File: config.mk
export PLATFORM = ihp-sg13g2
export DESIGN_NAME = fios_final_sub
export DESIGN_NICKNAME = d
export VERILOG_FILES = /design/src/rtl/fios_pkg.sv /design/src/rtl/fios_sub_word.sv /design/src/rtl/fios_final_sub.sv
export SDC_FILE = /design/constraint.sdc
export NUM_CORES = 1
export LEC_CHECK = 0
export ABC_AREA = 1
export ABC_CLOCK_PERIOD_IN_PS = 2500
export BUFFER_PORTS_ARGS = -buffer_cell sg13g2_buf_2
export CAP_MARGIN = 20
export CORE_MARGIN = 30
export CORE_UTILIZATION = 62
export CTS_BUF_LIST = sg13g2_buf_2 sg13g2_buf_4 sg13g2_buf_8
export DETAILED_ROUTE_END_ITERATION = 10
export GPL_ROUTABILITY_DRIVEN = 0
export GPL_TIMING_DRIVEN = 0
export PLACE_DENSITY = 0.93
export SLEW_MARGIN = 10
export SYNTH_ARGS = -nofsm -noshare
export SYNTH_HDL_FRONTEND = slang
export SYNTH_SLANG_ARGS = --single-unit
export TNS_END_PERCENT = 100
File: constraint.sdc
create_clock -name clock_i -period 2.5 [get_ports clock_i]
set_input_delay 0.375 -clock clock_i [delete_from_list [all_inputs] [get_ports clock_i]]
set_output_delay 0.375 -clock clock_i [all_outputs]
set_load 0.02 [all_outputs]
File: src/rtl/fios_pkg.sv
// Shared types and constants for the FIOS Montgomery datapath and its final subtraction stage.
package fios_pkg;

    localparam int WORD_WIDTH = 17;

    typedef logic [WORD_WIDTH-1:0] word_t;

    typedef enum logic {
        COLLECT = 1'b0,
        DRAIN   = 1'b1
    } fs_state_e;

endpackage : fios_pkg

File: src/rtl/fios_sub_word.sv
// One digit of a serial subtractor: {borrow_o, diff_o} = a_i - b_i - borrow_i.
module fios_sub_word #(
    parameter int WIDTH = fios_pkg::WORD_WIDTH
) (
    input  logic [WIDTH-1:0] a_i,
    input  logic [WIDTH-1:0] b_i,
    input  logic             borrow_i,
    output logic [WIDTH-1:0] diff_o,
    output logic             borrow_o
);

    // The extra top bit of the widened difference is the borrow-out.
    always_comb begin
        {borrow_o, diff_o} = {1'b0, a_i} - {1'b0, b_i} - {{WIDTH{1'b0}}, borrow_i};
    end

endmodule : fios_sub_word

File: src/rtl/fios_final_sub.sv
// Word-serial final conditional subtraction after the FIOS chain: buffers R and R-p, streams the reduced result.
// Optional overrun detection on digits arriving during the drain: define FINAL_SUB_OVERRUN_CHK_EN.
module fios_final_sub #(
    parameter int WORD_WIDTH = fios_pkg::WORD_WIDTH,
    parameter int NUM_WORDS  = 8
) (
    input  logic                  clock_i,
    input  logic                  reset_i,
    input  logic                  res_valid_i,
    input  logic [WORD_WIDTH-1:0] res_i,
    input  logic [WORD_WIDTH-1:0] p_i,
    input  logic                  res_carry_i,
    output logic                  out_valid_o,
    input  logic                  out_ready_i,
    output logic [WORD_WIDTH-1:0] out_word_o,
    output logic                  out_last_o,
    output logic                  subtracted_o,
`ifdef FINAL_SUB_OVERRUN_CHK_EN
    output logic                  overrun_o,
`endif
    output logic                  busy_o
);

    import fios_pkg::*;

    localparam int IDX_W = (NUM_WORDS > 1) ? $clog2(NUM_WORDS) : 1;
    localparam logic [IDX_W-1:0] LAST_IDX = IDX_W'(NUM_WORDS - 1);

    fs_state_e             state_q;
    logic [IDX_W-1:0]      k_q;
    logic [IDX_W-1:0]      rd_q;
    logic                  borrow_q;
    logic                  sel_q;
    logic                  out_valid_q;
    logic [WORD_WIDTH-1:0] out_word_q;
    logic                  out_last_q;
    logic                  subtracted_q;
    logic                  busy_q;

    logic [WORD_WIDTH-1:0] res_buf_q [NUM_WORDS];
    logic [WORD_WIDTH-1:0] dif_buf_q [NUM_WORDS];

    logic                  accept_s;
    logic                  borrow_in_s;
    logic [WORD_WIDTH-1:0] dif_s;
    logic                  borrow_out_s;
    logic [IDX_W-1:0]      load_idx_d;
    logic                  load_sel_d;
    logic [WORD_WIDTH-1:0] load_word_d;

    assign accept_s    = (state_q == COLLECT) && res_valid_i;
    assign borrow_in_s = (k_q == '0) ? 1'b0 : borrow_q;

    fios_sub_word #(
        .WIDTH (WORD_WIDTH)
    ) u_sub_word (
        .a_i      (res_i),
        .b_i      (p_i),
        .borrow_i (borrow_in_s),
        .diff_o   (dif_s),
        .borrow_o (borrow_out_s)
    );

    // Next digit to present: digit 0 with the fresh select when the drain starts, else rd+1.
    always_comb begin
        load_idx_d = '0;
        load_sel_d = sel_q;
        if (state_q == COLLECT) begin
            load_idx_d = '0;
            load_sel_d = res_carry_i | ~borrow_out_s;
        end else begin
            load_idx_d = rd_q + IDX_W'(1);
            load_sel_d = sel_q;
        end
        load_word_d = load_sel_d ? dif_buf_q[load_idx_d] : res_buf_q[load_idx_d];
    end

    // Operand buffers carry no reset; they are only read after a full operand was written.
    always_ff @(posedge clock_i) begin
        if (accept_s) begin
            res_buf_q[k_q] <= res_i;
            dif_buf_q[k_q] <= dif_s;
        end
    end

    // Control FSM with registered outputs.
    always_ff @(posedge clock_i or posedge reset_i) begin
        if (reset_i) begin
            state_q      <= COLLECT;
            k_q          <= '0;
            rd_q         <= '0;
            borrow_q     <= 1'b0;
            sel_q        <= 1'b0;
            out_valid_q  <= 1'b0;
            out_word_q   <= '0;
            out_last_q   <= 1'b0;
            subtracted_q <= 1'b0;
            busy_q       <= 1'b0;
        end else begin
            case (state_q)
                COLLECT: begin
                    if (res_valid_i) begin
                        borrow_q <= borrow_out_s;
                        if (k_q == LAST_IDX) begin
                            k_q          <= '0;
                            rd_q         <= '0;
                            sel_q        <= load_sel_d;
                            state_q      <= DRAIN;
                            out_valid_q  <= 1'b1;
                            out_word_q   <= load_word_d;
                            out_last_q   <= 1'b0;
                            subtracted_q <= load_sel_d;
                            busy_q       <= 1'b1;
                        end else begin
                            k_q <= k_q + IDX_W'(1);
                        end
                    end
                end
                DRAIN: begin
                    if (out_ready_i) begin
                        if (rd_q == LAST_IDX) begin
                            rd_q         <= '0;
                            sel_q        <= 1'b0;
                            state_q      <= COLLECT;
                            out_valid_q  <= 1'b0;
                            out_word_q   <= '0;
                            out_last_q   <= 1'b0;
                            subtracted_q <= 1'b0;
                            busy_q       <= 1'b0;
                        end else begin
                            rd_q       <= load_idx_d;
                            out_word_q <= load_word_d;
                            out_last_q <= (load_idx_d == LAST_IDX);
                        end
                    end
                end
                default: begin
                    state_q <= COLLECT;
                end
            endcase
        end
    end

    assign out_valid_o  = out_valid_q;
    assign out_word_o   = out_word_q;
    assign out_last_o   = out_last_q;
    assign subtracted_o = subtracted_q;
    assign busy_o       = busy_q;

`ifdef FINAL_SUB_OVERRUN_CHK_EN
    logic overrun_q;

    // Sticky flag: a digit arrived while the buffers were being drained.
    always_ff @(posedge clock_i or posedge reset_i) begin
        if (reset_i) begin
            overrun_q <= 1'b0;
        end else if ((state_q == DRAIN) && res_valid_i) begin
            overrun_q <= 1'b1;
        end else begin
            overrun_q <= overrun_q;
        end
    end

    assign overrun_o = overrun_q;

`ifndef SYNTHESIS
    a_no_overrun : assert property (@(posedge clock_i) disable iff (reset_i)
        !((state_q == DRAIN) && res_valid_i))
        else $error("fios_final_sub: result digit dropped during drain");
`endif
`endif

endmodule : fios_final_sub

==> qor.csv, run 1 <==
stage,metric,value,unit
status,outcome,"complete, but fails checks",
status,violations,setup timing,
cells_and_area,fillers,1721,
detailed_routing,metal2Wirelength,33400,um
detailed_routing,first_iter_violations,1668,
synthesis,ys.flop_type,dfrbpq_1,
cells_and_area,layout.nets,2335,
detailed_routing,metal4_length,11200,um
global_routing,grt_max_degree,9,
timing,finalCritPeriodShare,102,%
floorplan,die_y,269,um
worst_setup_path,r2r_start,k_q[1],
timing,fin_worst_skew,11.8,ps
worst_setup_path,reg2reg_setup_slack,-60,ps
pwr,power.total,20200,uW
worst_setup_path,setup.worst_path.class,flip-flop to flip-flop,
pwr,p_switching,6640,uW
timing,finalWorstSetupSlack,-56.6,ps
pwr,ir_drop,0.00990,V
clock_network,cts-buffers-inserted,47,
timing,slew_violations,0,
synthesis,synth_comb_area_leader,simple AND/OR/NAND/NOR gates,
synthesis,synth_area,0.0270,mm^2
synthesis,yosysMostFrequentCell,a21oi_1,
synthesis,ys_ff_latch,300,
worst_setup_path,crit_required,2670,ps
clock_network,clock_sinks,300,
worst_setup_path,worstPathMaxFanout,5,
synthesis,synthDistinctLibCells,23,
clock_network,htreeDepth,3,
worst_setup_path,r2r-end,out_word_o[10],
detailed_routing,route.detailed.drc,0,
synthesis,yosys-mux-area-fraction,0.336,%
worst_setup_path,path_buf_inv,4,
floorplan,coreArea,0.0433,mm^2
synthesis,yosys_warnings,1,
detailed_routing,wl_metal3,29400,um
detailed_routing,routed_wl,74400,um
synthesis,synthTopCellsByCount,"a21oi_1, dfrbpq_1, nor2_1",
floorplan,die_w,269,um
global_routing,overflow,0,
timing,drv_fanout,0,
global_routing,grt_pass1_wl,108000,um
worst_setup_path,slowest_delay,210,ps
pwr,intPower,13600,uW
cells_and_area,diodes,0,
hold_path,min_path_type,primary input to flip-flop,
synthesis,yosys.area.top_type_share,54.5,%
cells_and_area,layoutNonFillerInstCount,2297,
placed_design,portBuffers,57,
global_routing,antenna_found_initial,0,
cells_and_area,areaGrowthSynthToFinish,19.3,%
synthesis,yosys-top-cells-area,"dfrbpq_1, a21oi_1, nor2_1",
clock_network,clk_pin_slew,40,ps
synthesis,synthXorXnorAreaFrac,2.42,%
timing,max_slew_margin,69.5,%
worst_setup_path,critical-path-top-delay-family,simple AND/OR/NAND/NOR gates,
clock_network,cts_root_buf,buf_8,
synthesis,seq_area_frac_synth,54.5,%
global_routing,track_usage,13.0,%
job,maxCapViolCount,0,
hold_path,holdPathEnd,res_buf_q[4][2],
timing,rsz0062_at_grt,true,
worst_setup_path,reg2reg_depth,29,
detailed_routing,vias,15362,
synthesis,synth_simple_gate_area_share,20.3,%
floorplan,std_cell_rows,55,
pwr,sw_frac_of_total,32.8,%
pwr,comb_power_share,35.3,%
global_routing,grt_pass1_vias,14215,
placed_design,dp.cells,2197,
synthesis,syn_avg_cell_area,15.4,um^2
worst_setup_path,arrival,2720,ps
synthesis,synth_top_area_cell,dfrbpq_1,
detailed_routing,drtAntennaViolNets,0,
worst_setup_path,cp_slowest_cell,o21ai_1,
placed_design,dpl.hpwl,55700,um
cells_and_area,finish.instance_area,0.0322,mm^2
floorplan,floorplan.die_area,0.0721,mm^2
worst_setup_path,end_kind,flip-flop,
timing,final_hold_viol_count,0,
clock_network,clk_latency,290,ps
pwr,clkPwrFrac,13.2,%
pwr,p_leak,0.932,uW
detailed_routing,dr.pass1.iters,5,
hold_path,whs_path_depth,3,
clock_network,cts.hold.buffers_added,0,
synthesis,synth_compound_gate_area_share,17.1,%
detailed_routing,wire_per_inst,32.4,um
hold_path,hold_start,res_i[2],
pwr,seq_power_share,51.5,%
floorplan,tap_cells,0,
synthesis,synthCells,1750,
cells_and_area,finish.utilization,74.3,%
detailed_routing,vias_per_cell,6.69,
worst_setup_path,path_common_cell,nand2_2,
floorplan,initial_utilization,62.3,%
timing,setup_violations,13,
pwr,powerDensity,629,mW/mm^2
timing,finalCriticalPeriod,2560,ps
worst_setup_path,cp-start-kind,flip-flop,
timing,worst_slew_pin_slew,764,ps
floorplan,io_pins,60,
cells_and_area,drive_above_1_share,8.01,%
clock_network,cts_tree,done,
detailed_routing,top_layer_used,Metal5,
clock_network,cts_buffer_depth,3,
timing,fmax,391,MHz
placed_design,place_area,0.0303,mm^2
-- kinds of logic after synthesis --
group / Yosys count
AND/OR/NAND/NOR: 676
AO/OA/AOI/OAI: 507
flip-flops: 300
buffers and inverters: 216
XOR/XNOR: 45
multiplexers: 5
other: 1
-- area by class of cell --
| type | count | area, um^2 | area share [%] |
|---|---|---|---|
| clock buffers | 49 | 1160 | 3.59 |
| multi-input cells | 1233 | 10900 | 33.8 |
| inverters | 93 | 510 | 1.58 |
| clock inverters | 1 | 10.9 | 0.0338 |
| tie cells | 272 | 1970 | 6.13 |
| repair buffers | 227 | 2010 | 6.25 |
| plain buffers | 122 | 925 | 2.88 |
| flip-flops and latches | 300 | 14700 | 45.7 |
-- worst max path at each step --
stage | end | from | cells past startpoint
after floorplan | out_word_o[4] | res_i[0] | 26
after global placement | dif_buf_q[7][16] | p_i[0] | 22
after detailed placement | out_word_o[6] | res_i[0] | 28
after CTS | dif_buf_q[7][0] | k_q[2] | 33
after global routing | out_word_o[10] | k_q[1] | 29
final | out_word_o[10] | k_q[1] | 29
-- power groups by stage --
stage                     combinational [uW]  clock, uW  sequential [uW]
after global placement                  5710          0            10300
after CTS                               6590       2630            10400
after global routing                    7700       2800            10500
after detailed placement                6340          0            10400
final                                   7140       2670            10400
after floorplan                         3950          0            10200
-- layer usage --
metal   vias up  GRT usage, %
Metal2     7099          32.2
Metal3     1381          18.7
Metal1     6816             -
Metal5        -        0.0522
Metal4       66          3.10
-- worst min-delay path: stages --
cell	delay (ps)
buf_2	80
nand2_1	50
o21ai_1	40
-- timing repair --
| action | 4_1_cts | 5_1_grt |
|---|---|---|
| setup endpoints to repair | 33 | 73 |
| pin swaps | 12 | 25 |
| setup buffers | 39 | 20 |
| endpoints found under the hold margin | 0 | 0 |
| gates resized for setup | 22 | 26 |
-- state kept, by name (all words and copies together) (netlist names), 3 cells and up --
signal,count
out_word_o,17
dif_buf_q,136
rd_q,3
k_q,3
res_buf_q,136
-- layout by cell type, fill, tap and decap left out, drive strengths merged --
cell    count
a21oi     327
and2        4
dfrbpq    300
nand2b    132
nor3        5
a21o        3
buf       398
o21ai     177
nand3      99
nor2b      10
tiehi     272
inv        94
nor2      254
nand2     172
mux2        5
xor2        1
xnor2      44
-- per-stage QoR --
stage	hold slack, ps	TNS [ps]	setup slack [ps]
finish	286	-356	-56.6
global route	262	-3930	-203
CTS	262	0	0.555
detailed placement	280	-9160	-479
global placement	276	-396	-61.9
floorplan	266	0	405
Note: power is estimated with default switching activity, not from simulation.
==> inputs of run 2 (changes only) <==
--- a/config.mk
+++ b/config.mk
@@ -15,7 +15,7 @@
 export DETAILED_ROUTE_END_ITERATION = 10
 export GPL_ROUTABILITY_DRIVEN = 0
 export GPL_TIMING_DRIVEN = 0
-export PLACE_DENSITY = 0.93
+export PLACE_DENSITY = 0.85
 export SLEW_MARGIN = 10
 export SYNTH_ARGS = -nofsm -noshare
 export SYNTH_HDL_FRONTEND = slang
==> qor.csv, run 2 (synthesis gave the netlist of run 1 again) <==
stage,metric,value,unit
cells_and_area,diodes,0,
worst_setup_path,worstPathMaxFanout,8,
cells_and_area,regArea,0.0147,mm^2
floorplan,coreArea,0.0433,mm^2
timing,setup_violations,0,
worst_setup_path,crit_chain,inv_2 -> nor3_2 -> nor2_1 -> nand2_1 -> buf_1 -> buf_4 -> inv_1 -> buf_1 -> buf_2 -> buf_1 -> buf_1 -> nand2b_1 -> nand3_1 -> a21oi_1 -> nor2_1 -> nand2_2 -> nand3_1 -> nand2_1,
floorplan,die_y,269,um
detailed_routing,first_iter_violations,1286,
clock_network,cts_buffer_depth,3,
worst_setup_path,arrival,2660,ps
hold_path,min_path_type,primary input to flip-flop,
timing,finalCriticalPeriod,2490,ps
detailed_routing,drtAntennaViolNets,0,
global_routing,grt_max_degree,9,
detailed_routing,wl_metal3,28200,um
worst_setup_path,path_buf_inv,8,
timing,drv_fanout,0,
worst_setup_path,reg2reg_setup_slack,7,ps
timing,finalCritPeriodShare,99.7,%
cells_and_area,fillers,2014,
worst_setup_path,crit_required,2660,ps
placed_design,dpl.hpwl,55100,um
clock_network,cts-buffers-inserted,47,
cells_and_area,multiInputGateArea,0.0109,mm^2
detailed_routing,top_layer_used,Metal5,
timing,fmax,401,MHz
cells_and_area,finish.utilization,73.7,%
global_routing,grt_pass1_vias,13523,
clock_network,cts_root_buf,buf_8,
timing,max_slew_margin,71.8,%
clock_network,cts.hold.buffers_added,0,
global_routing,overflow,0,
timing,slew_violations,0,
detailed_routing,vias_per_cell,6.32,
worst_setup_path,end_kind,flip-flop,
pwr,powerDensity,619,mW/mm^2
clock_network,cts_tree,done,
job,maxCapViolCount,0,
worst_setup_path,setup.worst_path.class,flip-flop to flip-flop,
pwr,ir_drop,0.00809,V
worst_setup_path,cp_slowest_cell,dfrbpq_2,
floorplan,die_w,269,um
hold_path,hold_start,res_i[15],
detailed_routing,wire_per_inst,30.4,um
clock_network,htreeDepth,3,
worst_setup_path,slowest_delay,250,ps
global_routing,antenna_found_initial,0,
worst_setup_path,startpoint,rd_q[1],
floorplan,std_cell_rows,55,
cells_and_area,drive_above_1_share,7.39,%
worst_setup_path,path_common_cell,buf_1,
detailed_routing,route.detailed.drc,0,
global_routing,grt_pass1_wl,101000,um
status,outcome,"finished, final reports clean",
global_routing,track_usage,12.2,%
timing,holdWs,277,ps
detailed_routing,metal2Wirelength,32900,um
timing,worst_slew_pin_slew,708,ps
detailed_routing,dr.pass1.iters,5,
clock_network,clock_sinks,300,
detailed_routing,vias,14368,
detailed_routing,routed_wl,69100,um
clock_network,clk_pin_slew,40,ps
cells_and_area,layout.nets,2312,
pwr,p_leak,0.883,uW
worst_setup_path,critical-path-top-delay-family,buffers and inverters,
timing,fin_worst_skew,9.08,ps
clock_network,clk_latency,290,ps
floorplan,initial_utilization,62.3,%
detailed_routing,metal4_length,7520,um
worst_setup_path,cp-start-kind,flip-flop,
floorplan,floorplan.die_area,0.0721,mm^2
timing,rsz0062_at_grt,true,
floorplan,tap_cells,0,
cells_and_area,mostFrequentLayoutCells,"a21oi_1, dfrbpq_1, tiehi",
cells_and_area,areaGrowthSynthToFinish,18.3,%
pwr,power.total,19800,uW
floorplan,io_pins,60,
worst_setup_path,r2r_start,rd_q[1],
cells_and_area,layout_commonest_cell,a21oi_1,
timing,final_hold_viol_count,0,
placed_design,portBuffers,57,
## run 2: cell count changes in the layout (fill, tap and decap cells not counted), sizes merged
cell,previous run,this run
buf,398,375
## run 2: worst paths after layout
path	to	cells after the start
setup / recovery	out_word_o[2]	18
hold / removal	res_buf_q[4][15]	3
setup reg to reg	out_word_o[2]	18
hold reg to reg	res_buf_q[1][1]	2
max in group asynchronous	out_word_o[6]	5
min in group asynchronous	k_q[1]	3
## run 2: what timing repair did
action,CTS,global route
cloned,0,0
resized for setup,15,18
pin swaps,9,18
endpoints found under the hold margin,0,0
setup endpoints to repair,20,68
setup buffers,9,21
## run 2: per-stage QoR
stage	cell area, um^2	setup TNS [ps]	worst slack [ps]	std cells
floorplan	28900	0	405	2021
global placement	29500	0	21.0	2078
detailed placement	30300	-6670	-448	2197
CTS	31600	0	10.0	2255
global route	31900	-587	-66.0	2274
finish	31900	0	7.30	2274
## run 2: cell type report
cell class / instances / area share [%]
sequential: 300 / 46.1
timing repair buffer: 205 / 5.52
clock inverter: 1 / 0.0341
multi-input combinational: 1233 / 34.0
buffer: 121 / 2.93
inverter: 93 / 1.60
clock buffer: 49 / 3.62
tie: 272 / 6.19
## run 2: worst min-delay path, cell delays in order
cell and delay, ps:
buf_2 70, nand2_1 40, o21ai_1 40
## run 2: power breakdown
part / internal (uW) / switching [uW]
clock network: 1450 / 1200
logic: 2410 / 4310
registers: 9630 / 760
total: 13500 / 6270
## run 2: per-layer routing
metal / up-vias / global-route usage (%)
Metal3: 927 / 18.2
Metal1: 6795 / -
Metal2: 6613 / 30.5
Metal4: 33 / 1.45
Metal5: - / 0.161
==> inputs of run 3 (changes only) <==
--- a/config.mk
+++ b/config.mk
@@ -16,6 +16,7 @@
 export GPL_ROUTABILITY_DRIVEN = 0
 export GPL_TIMING_DRIVEN = 0
 export PLACE_DENSITY = 0.85
+export SETUP_SLACK_MARGIN = 0.3
 export SLEW_MARGIN = 10
 export SYNTH_ARGS = -nofsm -noshare
 export SYNTH_HDL_FRONTEND = slang
==> qor.csv, run 3 (synthesis gave the netlist of run 1 again) <==
stage,metric,value,unit
floorplan,io_pins,60,
worst_setup_path,cp-start-kind,flip-flop,
worst_setup_path,r2r_start,k_q[1],
timing,holdWs,277,ps
detailed_routing,first_iter_violations,1466,
cells_and_area,mostFrequentLayoutCells,"dfrbpq_1, a21oi_1, buf_1",
floorplan,die_w,269,um
timing,slew_violations,0,
pwr,power.total,20400,uW
detailed_routing,route.detailed.drc,0,
timing,worst_slew_pin_slew,622,ps
floorplan,die_y,269,um
timing,rsz0062_at_grt,true,
global_routing,grt_pass1_wl,106000,um
clock_network,clock_sinks,300,
floorplan,coreArea,0.0433,mm^2
global_routing,grt_pass1_vias,14053,
worst_setup_path,crit_required,2670,ps
clock_network,clk_latency,290,ps
placed_design,portBuffers,57,
timing,finalWorstSetupSlack,-63.5,ps
pwr,ir_drop,0.0111,V
hold_path,min_path_type,primary input to flip-flop,
worst_setup_path,path_common_cell,nand2_2,
worst_setup_path,setup.worst_path.class,flip-flop to flip-flop,
clock_network,cts_tree,done,
clock_network,cts.hold.buffers_added,0,
timing,fin_worst_skew,9.68,ps
worst_setup_path,r2r-end,borrow_q,
clock_network,cts_buffer_depth,3,
cells_and_area,layout.nets,2379,
hold_path,whs_path_depth,3,
timing,fmax,390,MHz
cells_and_area,diodes,0,
worst_setup_path,worstPathMaxFanout,3,
clock_network,cts_root_buf,buf_8,
detailed_routing,drtAntennaViolNets,0,
pwr,p_leak,0.864,uW
hold_path,hold_start,res_i[7],
floorplan,std_cell_rows,55,
detailed_routing,vias_per_cell,6.48,
clock_network,cts-buffers-inserted,47,
detailed_routing,vias,15159,
timing,drv_fanout,0,
timing,finalCriticalPeriod,2560,ps
floorplan,tap_cells,0,
detailed_routing,dr.pass1.iters,4,
status,violations,setup timing,
timing,final_hold_viol_count,0,
worst_setup_path,cp_slowest_cell,dfrbpq_2,
floorplan,floorplan.die_area,0.0721,mm^2
global_routing,overflow,0,
timing,fin_setup_tns,-63.5,ps
cells_and_area,layout_commonest_cell,dfrbpq_1,
status,outcome,"complete, but fails checks",
global_routing,antenna_found_initial,0,
clock_network,htreeDepth,3,
floorplan,initial_utilization,62.3,%
cells_and_area,areaGrowthSynthToFinish,22.1,%
timing,max_slew_margin,75.2,%
worst_setup_path,reg2reg_setup_slack,-60,ps
global_routing,grt_max_degree,9,
pwr,powerDensity,620,mW/mm^2
timing,finalCritPeriodShare,103,%
detailed_routing,routed_wl,73700,um
job,maxCapViolCount,0,
clock_network,clk_pin_slew,40,ps
detailed_routing,wire_per_inst,31.5,um
worst_setup_path,reg2reg_depth,31,
global_routing,track_usage,12.8,%
hold_path,holdPathEnd,res_buf_q[4][7],
worst_setup_path,slowest_delay,190,ps
placed_design,dpl.hpwl,55100,um
worst_setup_path,end_kind,flip-flop,
cells_and_area,drive_above_1_share,10.4,%
timing,setup_violations,1,
worst_setup_path,arrival,2740,ps
[run 3: cell types whose count changed in the layout (fill, tap and decap cells not counted), sizes merged]
cell	before	now
buf	375	442
[run 3: report_power, final]
group          total [uW]  internal, uW  switching (uW)
Clock                2670          1450            1220
Combinational        7360          2720            4640
Sequential          10400          9630             764
[run 3: cell type report]
class | instances | area (um^2)
sequential | 300 | 14700
multi-input combinational | 1233 | 11100
fill | 1824 | 10400
timing repair buffer | 270 | 2520
tie | 272 | 1970
clock buffer | 49 | 1160
buffer | 123 | 973
inverter | 93 | 510
clock inverter | 1 | 10.9
[run 3: through the flow]
| step | util (%) | instance area (um^2) | std cells | setup WS, ps |
|---|---|---|---|---|
| after floorplan | - | 28900 | 2021 | 405 |
| after detailed placement | 70.0 | 30300 | 2197 | -448 |
| after global routing | 76.0 | 32900 | 2341 | -162 |
| after global placement | 68.0 | 29500 | 2078 | 21.0 |
| after CTS | 75.0 | 32500 | 2322 | 97.7 |
| final | 76.0 | 32900 | 2341 | -63.5 |
[run 3: worst max-delay path by stage]
stage	to	depth (start not counted)	start	slack, ps
CTS	dif_buf_q[6][1]	23	k_q[2]	100
global placement	out_word_o[8]	27	p_i[0]	20
floorplan	out_word_o[4]	26	res_i[0]	400
finish	borrow_q	31	k_q[1]	-60
global route	borrow_q	31	k_q[1]	-160
detailed placement	out_word_o[8]	29	p_i[0]	-450
[run 3: what timing repair did]
| item | 4_1_cts | 5_1_grt |
|---|---|---|
| pin swaps | 21 | 18 |
| resized for setup | 50 | 55 |
| setup endpoints to repair | 77 | 116 |
| setup buffers | 75 | 19 |
[run 3: metal layers]
layer	global-route usage (%)	up-vias	routed length, um
Metal2	31.8	6991	34500
Metal1	-	6913	-
Metal3	18.6	1213	29300
Metal5	0.195	-	408
Metal4	2.09	42	9530
[run 3: worst max-delay path, delay by kind of cell, from the launching register on]
| family | cells | cell delay (ps) |
|---|---|---|
| and+or+nand+nor | 16 | 1040 |
| buffers and inverters | 10 | 700 |
| AOI/OAI and AO/OA | 4 | 420 |
| DFF | 1 | 190 |
| muxes | 1 | 110 |
